$ cat src/rtl/button_bounce_pkg.sv
// Shared definitions for the button bounce generator.
// Contents: FSM state encoding, LFSR width/taps and the LFSR step function.
package button_bounce_pkg;

    localparam int unsigned LFSR_WIDTH = 16;
    localparam logic [LFSR_WIDTH-1:0] LFSR_TAPS = 16'hB400;

    typedef enum logic [1:0] {
        IDLE   = 2'd0,
        BOUNCE = 2'd1,
        SETTLE = 2'd2
    } state_t;

    // One right shift of a Galois LFSR; a nonzero value never maps to zero.
    function automatic logic [LFSR_WIDTH-1:0] lfsr_next(input logic [LFSR_WIDTH-1:0] cur);
        lfsr_next = (cur >> 1) ^ (cur[0] ? LFSR_TAPS : LFSR_WIDTH'(0));
    endfunction

endpackage

$ cat src/rtl/lfsr16.sv
// Free-running 16-bit Galois LFSR used as the bounce timing source.
// Ports: clk, reset (sync, active-high), seed (reset value, 0 maps to 1), q (state).
module lfsr16
    import button_bounce_pkg::*;
(
    input  logic                  clk,
    input  logic                  reset,
    input  logic [LFSR_WIDTH-1:0] seed,
    output logic [LFSR_WIDTH-1:0] q
);

    // An all-zero seed would lock the register, so substitute 1.
    always_ff @(posedge clk) begin
        if (reset) begin
            q <= (seed == LFSR_WIDTH'(0)) ? LFSR_WIDTH'(1) : seed;
        end else begin
            q <= lfsr_next(q);
        end
    end

endmodule

$ cat src/rtl/button_bounce_gen.sv
// Emulates a mechanical push-button: every change of the clean press level is
// turned into an odd number of button edges with random short levels, followed
// by a quiet settle period and a one-cycle settled pulse.
// Ports: clk, reset (sync, active-high), press (clean level in),
//        button (bouncing level out), busy (sequence running), settled (done pulse).
module button_bounce_gen
    import button_bounce_pkg::*;
#(
    parameter int unsigned BOUNCE_PAIRS      = 4,
    parameter int unsigned GLITCH_MAX_CYCLES = 16,
    parameter int unsigned SETTLE_CYCLES     = 64,
    parameter logic [15:0] SEED              = 16'hACE1
) (
    input  logic clk,
    input  logic reset,
    input  logic press,
    output logic button,
    output logic busy,
    output logic settled
);

    localparam int unsigned GLITCH_BITS = $clog2(GLITCH_MAX_CYCLES);
    localparam int unsigned HOLD_W      = $clog2(GLITCH_MAX_CYCLES + 1);
    localparam int unsigned TOGGLES     = 2 * BOUNCE_PAIRS;
    localparam int unsigned TOG_W       = (TOGGLES == 0) ? 1 : $clog2(TOGGLES + 1);
    localparam int unsigned SETTLE_W    = $clog2(SETTLE_CYCLES + 1);

    state_t                state_q, state_d;
    logic                  button_d, busy_d, settled_d;
    logic                  target_q, target_d;
    logic [HOLD_W-1:0]     hold_q, hold_d, hold_load;
    logic [TOG_W-1:0]      toggles_q, toggles_d;
    logic [SETTLE_W-1:0]   settle_q, settle_d;
    logic [LFSR_WIDTH-1:0] lfsr_q;
    logic                  lfsr_unused;

    lfsr16 u_lfsr (
        .clk   (clk),
        .reset (reset),
        .seed  (SEED),
        .q     (lfsr_q)
    );

    // Random level length in 1..GLITCH_MAX_CYCLES from the low LFSR bits.
    assign hold_load   = HOLD_W'(lfsr_q[GLITCH_BITS-1:0]) + HOLD_W'(1);
    assign lfsr_unused = ^lfsr_q[LFSR_WIDTH-1:GLITCH_BITS];

    // State and output registers.
    always_ff @(posedge clk) begin
        if (reset) begin
            state_q   <= IDLE;
            button    <= 1'b0;
            busy      <= 1'b0;
            settled   <= 1'b0;
            target_q  <= 1'b0;
            hold_q    <= '0;
            toggles_q <= '0;
            settle_q  <= '0;
        end else begin
            state_q   <= state_d;
            button    <= button_d;
            busy      <= busy_d;
            settled   <= settled_d;
            target_q  <= target_d;
            hold_q    <= hold_d;
            toggles_q <= toggles_d;
            settle_q  <= settle_d;
        end
    end

    // Next-state and next-output logic.
    always_comb begin
        state_d   = state_q;
        button_d  = button;
        busy_d    = busy;
        settled_d = 1'b0;
        target_d  = target_q;
        hold_d    = hold_q;
        toggles_d = toggles_q;
        settle_d  = settle_q;

        case (state_q)
            IDLE: begin
                busy_d = 1'b0;
                // The settled cycle itself is not a start opportunity, which
                // guarantees one fully idle cycle between sequences.
                if (!settled && (press != button)) begin
                    target_d  = press;
                    button_d  = press;
                    toggles_d = TOG_W'(TOGGLES);
                    hold_d    = hold_load;
                    busy_d    = 1'b1;
                    if (TOGGLES == 0) begin
                        state_d  = SETTLE;
                        settle_d = SETTLE_W'(SETTLE_CYCLES);
                    end else begin
                        state_d = BOUNCE;
                    end
                end
            end

            BOUNCE: begin
                if (hold_q > HOLD_W'(1)) begin
                    hold_d = hold_q - HOLD_W'(1);
                end else begin
                    button_d  = ~button;
                    toggles_d = toggles_q - TOG_W'(1);
                    hold_d    = hold_load;
                    // Toggle count is even, so the last toggle lands on target.
                    if (toggles_q == TOG_W'(1)) begin
                        state_d  = SETTLE;
                        settle_d = SETTLE_W'(SETTLE_CYCLES);
                    end
                end
            end

            SETTLE: begin
                button_d = target_q;
                if (settle_q <= SETTLE_W'(1)) begin
                    settle_d  = '0;
                    settled_d = 1'b1;
                    busy_d    = 1'b0;
                    state_d   = IDLE;
                end else begin
                    settle_d = settle_q - SETTLE_W'(1);
                end
            end

            default: begin
                state_d = IDLE;
                busy_d  = 1'b0;
            end
        endcase
    end

endmodule
$ cat config.mk
export PLATFORM = asap7
export DESIGN_NAME = button_bounce_gen
export DESIGN_NICKNAME = d
export VERILOG_FILES = /design/src/rtl/button_bounce_pkg.sv /design/src/rtl/lfsr16.sv /design/src/rtl/button_bounce_gen.sv
export SDC_FILE = /design/constraint.sdc
export NUM_CORES = 1
export LEC_CHECK = 0
export BUFFER_PORTS_ARGS = -buffer_cell BUFx2_ASAP7_75t_R
export CAP_MARGIN = 10
export CORE_MARGIN = 1
export CORE_UTILIZATION = 50
export CORNER = WC
export CTS_CLUSTER_DIAMETER = 20
export CTS_CLUSTER_SIZE = 12
export DETAILED_ROUTE_END_ITERATION = 8
export GPL_TIMING_DRIVEN = 0
export PLACE_DENSITY = 0.72
export SYNTH_ARGS = -nofsm -noshare
export SYNTH_HDL_FRONTEND = slang
export SYNTH_SLANG_ARGS = --single-unit
$ cat constraint.sdc
# times in ps, capacitances in fF
create_clock -name clk -period 405 [get_ports clk]
set_input_delay 20.25 -clock clk [delete_from_list [all_inputs] [get_ports clk]]
set_output_delay 20.25 -clock clk [all_outputs]
set_load 0.5 [all_outputs]
==> results of run 1 <==
[power breakdown]
| part | total, W | switching (W) | internal, W |
|---|---|---|---|
| Clock | 0.0000699 | 0.0000290 | 0.0000408 |
| Combinational | 0.000157 | 0.0000728 | 0.0000837 |
| Sequential | 0.000143 | 0.0000189 | 0.000124 |
| Total | 0.000370 | 0.000121 | 0.000249 |
[tightest hold or removal path: stages]
cell and delay [ps]:
BUFx2 28, OA211x2 48, BUFx2 29
[path summary, 6_finish.rpt]
kind,start,endpoint,slack (ps),cells after the start
worst max-delay path,hold_q[1]$_SDFFE_PP0P_,settle_q[5]$_SDFFE_PP0P_,14,5
worst min-delay path,press,target_q$_SDFFE_PP0P_,15,3
worst max register to register,hold_q[1]$_SDFFE_PP0P_,settle_q[5]$_SDFFE_PP0P_,14,5
worst min register to register,u_lfsr.q[10]$_SDFF_PP1_,u_lfsr.q[9]$_SDFF_PP0_,65,1
[synthesized netlist by cell type]
cell type  number
OR2x4           1
DFFHQNx1       38
BUFx2           5
NOR2x1         14
OR2x2           2
AO21x1          7
OA211x2         4
OR4x1           1
XOR2x2          5
AND4x1          2
AND3x2          1
OR3x1           4
XNOR2x2         6
AND3x1          9
OAI21x1         4
AOI211x1        1
OA21x2         11
AOI21x1        10
INVx1          12
NAND2x1        13
NAND3x1         1
AND5x2          1
AO221x1         1
AND2x2          9
AOI221x1        2
BUFx4f          2
AND4x2          1
AO32x1          1
[metal layers]
layer  up-vias  track usage [%]  routed length (µm)
M7           -                0                   0
M6           0                0                   0
M5           0             1.92                   7
M4          11             2.10                  17
M3          41             11.7                 175
M2         818             12.6                 145
M1         604                -                   -
[cell type report]
cell class,count,area (µm²)
buffer,7,0.598
clock buffer,8,1.12
fill,237,18.9
inverter,12,0.525
multi-input combinational,111,12.0
sequential,38,11.1
tap,50,1.46
timing repair buffer,13,0.948
[metrics by stage]
step           instances  worst slack (ps)
2_1_floorplan        168              12.5
3_3_place_gp         222             -8.05
6_report             239              14.1
4_1_cts              236             0.582
5_1_grt              239              5.65
3_5_place_dp         222             -13.1
[cells by family after synthesis]
logic type | synth area share (%)
flip-flops | 45.8
AO/OA/AOI/OAI | 19.3
XOR/XNOR | 7.29
buffers and inverters | 4.64
AND/OR/NAND/NOR | 23.0
[state kept, by name, indices dropped and copies added, names as in the netlist, 2 cells and up]
signal     cells
toggles_q      4
state_q        2
u_lfsr.q      16
settle_q       7
hold_q         5
[timing repair]
action,in CTS,in global routing
resized for setup,0,0
pin swaps,0,2
endpoints found under the setup margin,3,1
endpoints found under the hold margin,6,0
setup buffers,3,3
hold buffers,3,0
==> results.yml, run 1 <==
global_route:
  grt_pass1_vias: 1396
  grt_first_pass_wirelength_um: 581
  grt_max_degree: 13
  grt.total_usage_pct: 5.81
  grt_overflow: 0
setup_path:
  cp_slowest_cell: "DFFHQNx1"
  cp_top_family: "simple AND/OR/NAND/NOR gates"
  crit_fanout: 7
  worstPathRequired_ps: 464
  critPathKind: "reg2reg"
  slowest_delay_ps: 91
  crit_path_start_kind: "register"
  crit_chain: "AND4x2 -> AND5x2 -> OA211x2 -> AND3x2 -> OA21x2"
  crit_arrival_ps: 449
  path_buf_inv: 0
  setup.worst_path.end_class: "register"
detailed_routing:
  wl_per_cell_um: 1.44
  drt_iter0_markers: 25
  antenna_left: 0
  viasPerCell: 6.17
  vias: 1474
  drc: 0
  first_pass_iters: 2
  routed_wl_um: 344
clocking:
  cts_root_buf: "BUFx2"
  cts_buffers: 5
  cts_tree: "done"
  clk_path_buf_depth: 2
  cts.htree.levels: 2
  path_clk_slew_ps: 57
  clk_latency_ps: 80
  cts.sinks: 38
sta:
  slew_violations: 0
  fin_crit_sh_pct: 96.5
  fin_skew_ps: 8.44
  setup_viol: 0
  slew_headroom_pct: 67.9
  fin_setup_tns_ps: 0
  tightest_slew_ps: 103
  finalHoldViolations: 0
  fmax_ghz: 2.56
  rsz0062_at_grt: "false"
  fin_crit_ps: 391
  hold_slack_ps: 15.5
logic_synthesis:
  synth_area_leaders: "DFFHQNx1 46%, NOR2x1 5.1%, AOI21x1 4.8%"
  synth_nets: 171
  ys_types: 28
  seq_area_frac_synth_pct: 45.8
  synth_warnings: 1
  synth_cells: 168
  synth_top_area_share_pct: 45.8
  synth-seq-cells: 38
  syn_area_per_cell_um2: 0.144
  syn_area_um2: 24.2
  yosys.area.top_type: "DFFHQNx1"
cells_and_area:
  fin_util_pct: 59.4
  drive_gt1_share_pct: 36.5
  area_growth_pct: 14.6
  diodes: 0
  final_nets: 191
  final_common_cell: "DFFHQNx1"
  layout_common_cells: "38 x DFFHQNx1, 23 x BUFx2, 14 x NOR2x1, 13 x NAND2x1, 12 x INVx1"
  fin_area_um2: 27.7
run_status:
  status: "finished clean"
power_and_ir_drop:
  peakVddDrop_uv: 3130
  power_w: 0.000370
  power_density_mw_per_mm2: 13300
  total_leakage_power_nw: 315
placement:
  hpwl_um: 246
  dpl_cell_area_um2: 26.0
  port_buffers: 4
  place.gp.congestion: 0.506
floorplan:
  die_h_um: 8.96
  core_area_um2: 46.7
  io_pins: 6
  initial_utilization_pct: 51.9
  rows: 25
  dieArea_um2: 80.2
  fp.dieW_um: 8.96
flow_run:
  max_cap_violations: 0
worst_hold_path:
  hold_class: "in2reg"
(Power assumes the default switching activity.)
==> run 2: changes to the inputs <==
--- a/config.mk
+++ b/config.mk
@@ -14,7 +14,7 @@
 export CTS_CLUSTER_SIZE = 12
 export DETAILED_ROUTE_END_ITERATION = 8
 export GPL_TIMING_DRIVEN = 0
-export PLACE_DENSITY = 0.72
+export PLACE_DENSITY = 0.69
 export SYNTH_ARGS = -nofsm -noshare
 export SYNTH_HDL_FRONTEND = slang
 export SYNTH_SLANG_ARGS = --single-unit
==> run 2 against run 1 <==
  * Count of clock-buffer cells in the layout is 1 lower
  * Via count is 2.8% lower
  * Routed wire length is 0.87% higher
  * Flip-flop and latch count stayed put
  * Sequential share of layout area is 1.0 points higher
  * Largest cell class unchanged
  * Largest power group unchanged
==> results.yml, run 2 (synthesis results as in run 1) <==
power_and_ir_drop:
  power_density_mw_per_mm2: 12600
  power_w: 0.000340
  peakVddDrop_uv: 2310
  total_leakage_power_nw: 300
  p_seq_share_pct: 42.2
  cell_internal_pwr_w: 0.000221
  p_sw_w: 0.000119
  p_clk_share_pct: 12.5
  combPwrFrac_pct: 45.3
  switching_share_pct: 34.9
floorplan:
  core_area_um2: 46.7
  fp.dieW_um: 8.96
  rows: 25
  initial_utilization_pct: 51.9
  io_pins: 6
  die_h_um: 8.96
  dieArea_um2: 80.2
setup_path:
  crit_fanout: 8
  setup.worst_path.end_class: "register"
  critPathKind: "reg2reg"
  crit_path_start_kind: "register"
  crit_arrival_ps: 444
  worstPathRequired_ps: 459
sta:
  finalHoldViolations: 0
  rsz0062_at_grt: "false"
  fin_skew_ps: 9.81
  fmax_ghz: 2.57
  fin_crit_sh_pct: 96.2
  fin_crit_ps: 390
  slew_violations: 0
  setup_viol: 0
  fin_setup_tns_ps: 0
  tightest_slew_ps: 96.9
  hold_slack_ps: 22.2
  slew_headroom_pct: 69.7
cells_and_area:
  final_nets: 189
  largest_register: "u_lfsr.q"
  layout_common_cells: "38 x DFFHQNx1, 23 x BUFx2, 14 x NOR2x1, 13 x NAND2x1, 12 x INVx1"
  final_common_cell: "DFFHQNx1"
  diodes: 0
  fin_util_pct: 58.0
  drive_gt1_share_pct: 35.8
  fillCellCount: 251
  fin_cells: 237
  reg_top3: "u_lfsr.q x16, settle_q x7, hold_q x5"
  area_growth_pct: 11.7
  largest_reg_flops: 16
placement:
  hpwl_um: 244
  placedCellCount: 222
  port_buffers: 4
  place.gp.congestion: 0.503
worst_hold_path:
  hold_class: "in2reg"
clocking:
  cts_tree: "done"
  cts.sinks: 38
  cts_resized: 0
  cts_root_buf: "BUFx2"
  clk_latency_ps: 80
  cts_buffers: 5
  cts.htree.levels: 2
  path_clk_slew_ps: 58
  clk_path_buf_depth: 2
global_route:
  grt_max_degree: 12
  grt_pass1_vias: 1360
  grt_overflow: 0
  grt_first_pass_wirelength_um: 591
  grt.total_usage_pct: 5.86
run_status:
  status: "finished clean"
detailed_routing:
  vias: 1432
  drc: 0
  wl_per_cell_um: 1.46
  antenna_left: 0
  viasPerCell: 6.04
  wl_m3_um: 172
  drt_iter0_markers: 17
  first_pass_iters: 2
  wl_m4_um: 20
  routed_wl_um: 347
  m2_length_um: 146
flow_run:
  max_cap_violations: 0
[run 2: changes by cell type in the layout (fill, tap and decap cells not counted)]
| cell | change |
|---|---|
| BUFx10 | -1 |
| BUFx24 | -1 |
| BUFx4f | -1 |
| INVx3 | +1 |
[run 2: final timing paths]
kind,endpoint,slack (ps),cells past startpoint,startpoint
setup reg to reg,toggles_q[3]$_SDFFE_PP0P_,15,6,state_q[1]$_SDFFE_PP0P_
hold reg to reg,u_lfsr.q[4]$_SDFF_PP0_,65,1,u_lfsr.q[5]$_SDFF_PP1_
hold / removal,target_q$_SDFFE_PP0P_,22,3,press
setup / recovery,toggles_q[3]$_SDFFE_PP0P_,15,6,state_q[1]$_SDFFE_PP0P_
[run 2: layout make-up]
class	count	area [µm²]	share of cell area [%]
well taps	50	1.46	5.39
flip-flops and latches	38	11.1	41.0
clock inverters	1	0.0729	0.270
repair buffers	11	0.802	2.96
inverters	12	0.525	1.94
clock buffers	7	0.510	1.89
plain buffers	7	0.598	2.21
multi-input cells	111	12.0	44.4
[run 2: worst max-delay path: stages (launching register included)]
cell      delay (ps)
DFFHQNx1          89
BUFx4f            38
AND3x1            45
AO32x1            67
AND4x1            62
XOR2x2            45
AOI21x1           17
[run 2: layer usage]
layer	vias to the layer above	part of all wire (%)	global-route usage, %
M1	600	-	-
M2	787	42	13.2
M3	34	50	11.3
M4	11	5.8	2.31
M5	0	2.0	1.87
M6	0	0	0
M7	-	0	0
[run 2: repair_timing]
action	4_1_cts	5_1_grt
hold endpoints to repair	7	0
pin swaps	2	0
setup buffers	3	1
setup endpoints to repair	2	1
cloned	0	0
hold buffers	3	0
[run 2: power by group through the flow]
stage	Sequential (W)	Clock [W]	Combinational [W]
2_1_floorplan	0.000147	0	0.000134
3_3_place_gp	0.000149	0	0.000145
3_5_place_dp	0.000149	0	0.000147
4_1_cts	0.000144	0.0000430	0.000153
5_1_grt	0.000145	0.0000460	0.000161
6_report	0.000144	0.0000423	0.000154
[run 2: per-stage QoR]
step,area [µm²],worst slack (ps)
after floorplan,24.2,12.5
after global placement,26.0,-10.5
after detailed placement,26.0,-9.75
after CTS,27.0,7.40
after global routing,27.0,3.04
final,27.0,15.5
==> run 3: changes to the inputs <==
--- a/config.mk
+++ b/config.mk
@@ -7,14 +7,16 @@
 export LEC_CHECK = 0
 export BUFFER_PORTS_ARGS = -buffer_cell BUFx2_ASAP7_75t_R
 export CAP_MARGIN = 10
+export CELL_PAD_IN_SITES_DETAIL_PLACEMENT = 0
+export CELL_PAD_IN_SITES_GLOBAL_PLACEMENT = 2
 export CORE_MARGIN = 1
-export CORE_UTILIZATION = 50
+export CORE_UTILIZATION = 38
 export CORNER = WC
 export CTS_CLUSTER_DIAMETER = 20
 export CTS_CLUSTER_SIZE = 12
 export DETAILED_ROUTE_END_ITERATION = 8
 export GPL_TIMING_DRIVEN = 0
-export PLACE_DENSITY = 0.69
+export PLACE_DENSITY = 0.74
 export SYNTH_ARGS = -nofsm -noshare
 export SYNTH_HDL_FRONTEND = slang
 export SYNTH_SLANG_ARGS = --single-unit
==> run 3 against run 2 <==
  * Die area grew 24%
  * Register-to-register slack worse by 2 ps
  * Sequential power barely moved
  * Global-route usage fell by 1.1 points
  * First-iteration DRC count rose by 94%
  * Flip-flop and latch count unchanged
  * Routed wire length up 2.6%
  * Core utilization down 13 points
  * Sequential share of layout area shrank 1.3 points
  * Clock power rose by 67%
  * Final area rose by 3.2%
  * Largest power group unchanged
==> results.yml, run 3 (synthesis results as in run 1) <==
global_route:
  grt.total_usage_pct: 4.81
  grt_pass1_vias: 1386
  grt_max_degree: 13
  grt_overflow: 0
  grt_first_pass_wirelength_um: 605
placement:
  port_buffers: 4
  place.gp.congestion: 0.510
  pre_cts_ws_ps: -9.76
  hpwl_um: 256
cells_and_area:
  largest_reg_flops: 16
  fillCellCount: 307
  area_growth_pct: 15.3
  drive_gt1_share_pct: 36.7
  diodes: 0
  final_common_cell: "DFFHQNx1"
  final_nets: 190
  layout_common_cells: "38 x DFFHQNx1, 22 x BUFx2, 14 x NOR2x1, 13 x NAND2x1, 12 x INVx1"
  largest_register: "u_lfsr.q"
  reg_top3: "u_lfsr.q x16, settle_q x7, hold_q x5"
worst_hold_path:
  hold_class: "in2reg"
  worstHoldStart: "press"
detailed_routing:
  first_pass_iters: 4
  antenna_left: 0
  drc: 0
  viasPerCell: 5.80
  m2_length_um: 160
  drt_iter0_markers: 33
  routed_wl_um: 356
  wl_m3_um: 168
  wl_per_cell_um: 1.45
  wl_m4_um: 18
  vias: 1426
floorplan:
  rows: 29
  fp.dieW_um: 9.98
  io_pins: 6
  die_h_um: 9.98
  initial_utilization_pct: 38.9
  core_area_um2: 62.2
  dieArea_um2: 99.6
setup_path:
  setup.worst_path.end_class: "register"
  slowest_delay_ps: 93
  crit_chain: "AND4x2 -> AND5x2 -> OA211x2 -> AND3x2 -> OA21x2"
  critPathKind: "reg2reg"
  cp_top_family: "simple AND/OR/NAND/NOR gates"
  cp_slowest_cell: "DFFHQNx1"
  reg2reg_from: "hold_q[1]$_SDFFE_PP0P_"
  critPathLaunch: "hold_q[1]$_SDFFE_PP0P_"
  path_buf_inv: 0
  crit_path_start_kind: "register"
  crit_fanout: 7
  r2r_setup_slack_ps: 14
  crit_arrival_ps: 452
  worstPathRequired_ps: 465
clocking:
  cts.sinks: 38
  path_clk_slew_ps: 56
  cts.htree.levels: 2
  clk_latency_ps: 80
  cts_tree: "done"
  clk_path_buf_depth: 2
  cts_root_buf: "BUFx2"
  cts_buffers: 5
sta:
  rsz0062_at_grt: "false"
  fin_crit_ps: 391
  fin_crit_sh_pct: 96.6
  finalHoldViolations: 0
  setup_viol: 0
  fmax_ghz: 2.56
  tightest_slew_ps: 99.7
  hold_slack_ps: 18.5
  slew_violations: 0
  fin_skew_ps: 8.07
  setup_ws_ps: 13.7
  slew_headroom_pct: 68.8
power_and_ir_drop:
  total_leakage_power_nw: 314
  peakVddDrop_uv: 2280
  power_density_mw_per_mm2: 13200
flow_run:
  max_cap_violations: 0
run_status:
  status: "finished clean"
==> run 3: power breakdown <==
group          internal (W)  switching (W)
registers          0.000124      0.0000187
logic             0.0000831      0.0000726
clock network     0.0000408      0.0000299
total              0.000248       0.000121
==> run 3: final cells by class <==
cell class	instances	area [µm²]	share of cell area, %
tap	58	1.69	6.06
inverter	12	0.525	1.88
sequential	38	11.1	39.7
multi-input combinational	111	12.0	43.1
clock buffer	8	1.12	4.02
timing repair buffer	12	0.875	3.13
buffer	7	0.598	2.14
==> run 3: final timing paths <==
kind,end,cells past startpoint
worst min register to register,u_lfsr.q[7]$_SDFF_PP1_,1
worst min-delay path,target_q$_SDFFE_PP0P_,3
worst max-delay path,settle_q[5]$_SDFFE_PP0P_,5
worst max register to register,settle_q[5]$_SDFFE_PP0P_,5
==> run 3: per-layer routing <==
metal  track usage, %  vias up  share of wire [%]
M1                  -      602                  -
M2               10.6      780                 45
M3               9.25       32                 47
M4               2.05       12                5.1
M5               1.54        0                2.2
M6                  0        0                  0
M7                  0        -                  0
==> run 3: worst min-delay path, stage by stage <==
cell     delay, ps
BUFx2           29
OA211x2         48
BUFx2           29
==> run 3: timing repair <==
| item | CTS | global route |
|---|---|---|
| resized for setup | 0 | 1 |
| setup buffers | 3 | 2 |
| gates cloned | 0 | 0 |
| setup endpoints to repair | 2 | 2 |
| hold endpoints to repair | 7 | 0 |
| pin swaps | 0 | 2 |
| hold buffers | 3 | 0 |
==> run 3: stage by stage <==
step | util (%) | std cells | setup TNS, ps | power (W) | cell area [µm²]
after global routing | 44.9 | 246 | 0 | 0.000383 | 27.9
final | 44.9 | 246 | 0 | 0.000370 | 27.9
after CTS | 44.6 | 244 | 0 | 0.000369 | 27.7
after global placement | 42.1 | 230 | -13.3 | 0.000296 | 26.2
after detailed placement | 42.1 | 230 | -9.76 | 0.000297 | 26.2
after floorplan | - | 168 | 0 | 0.000281 | 24.2
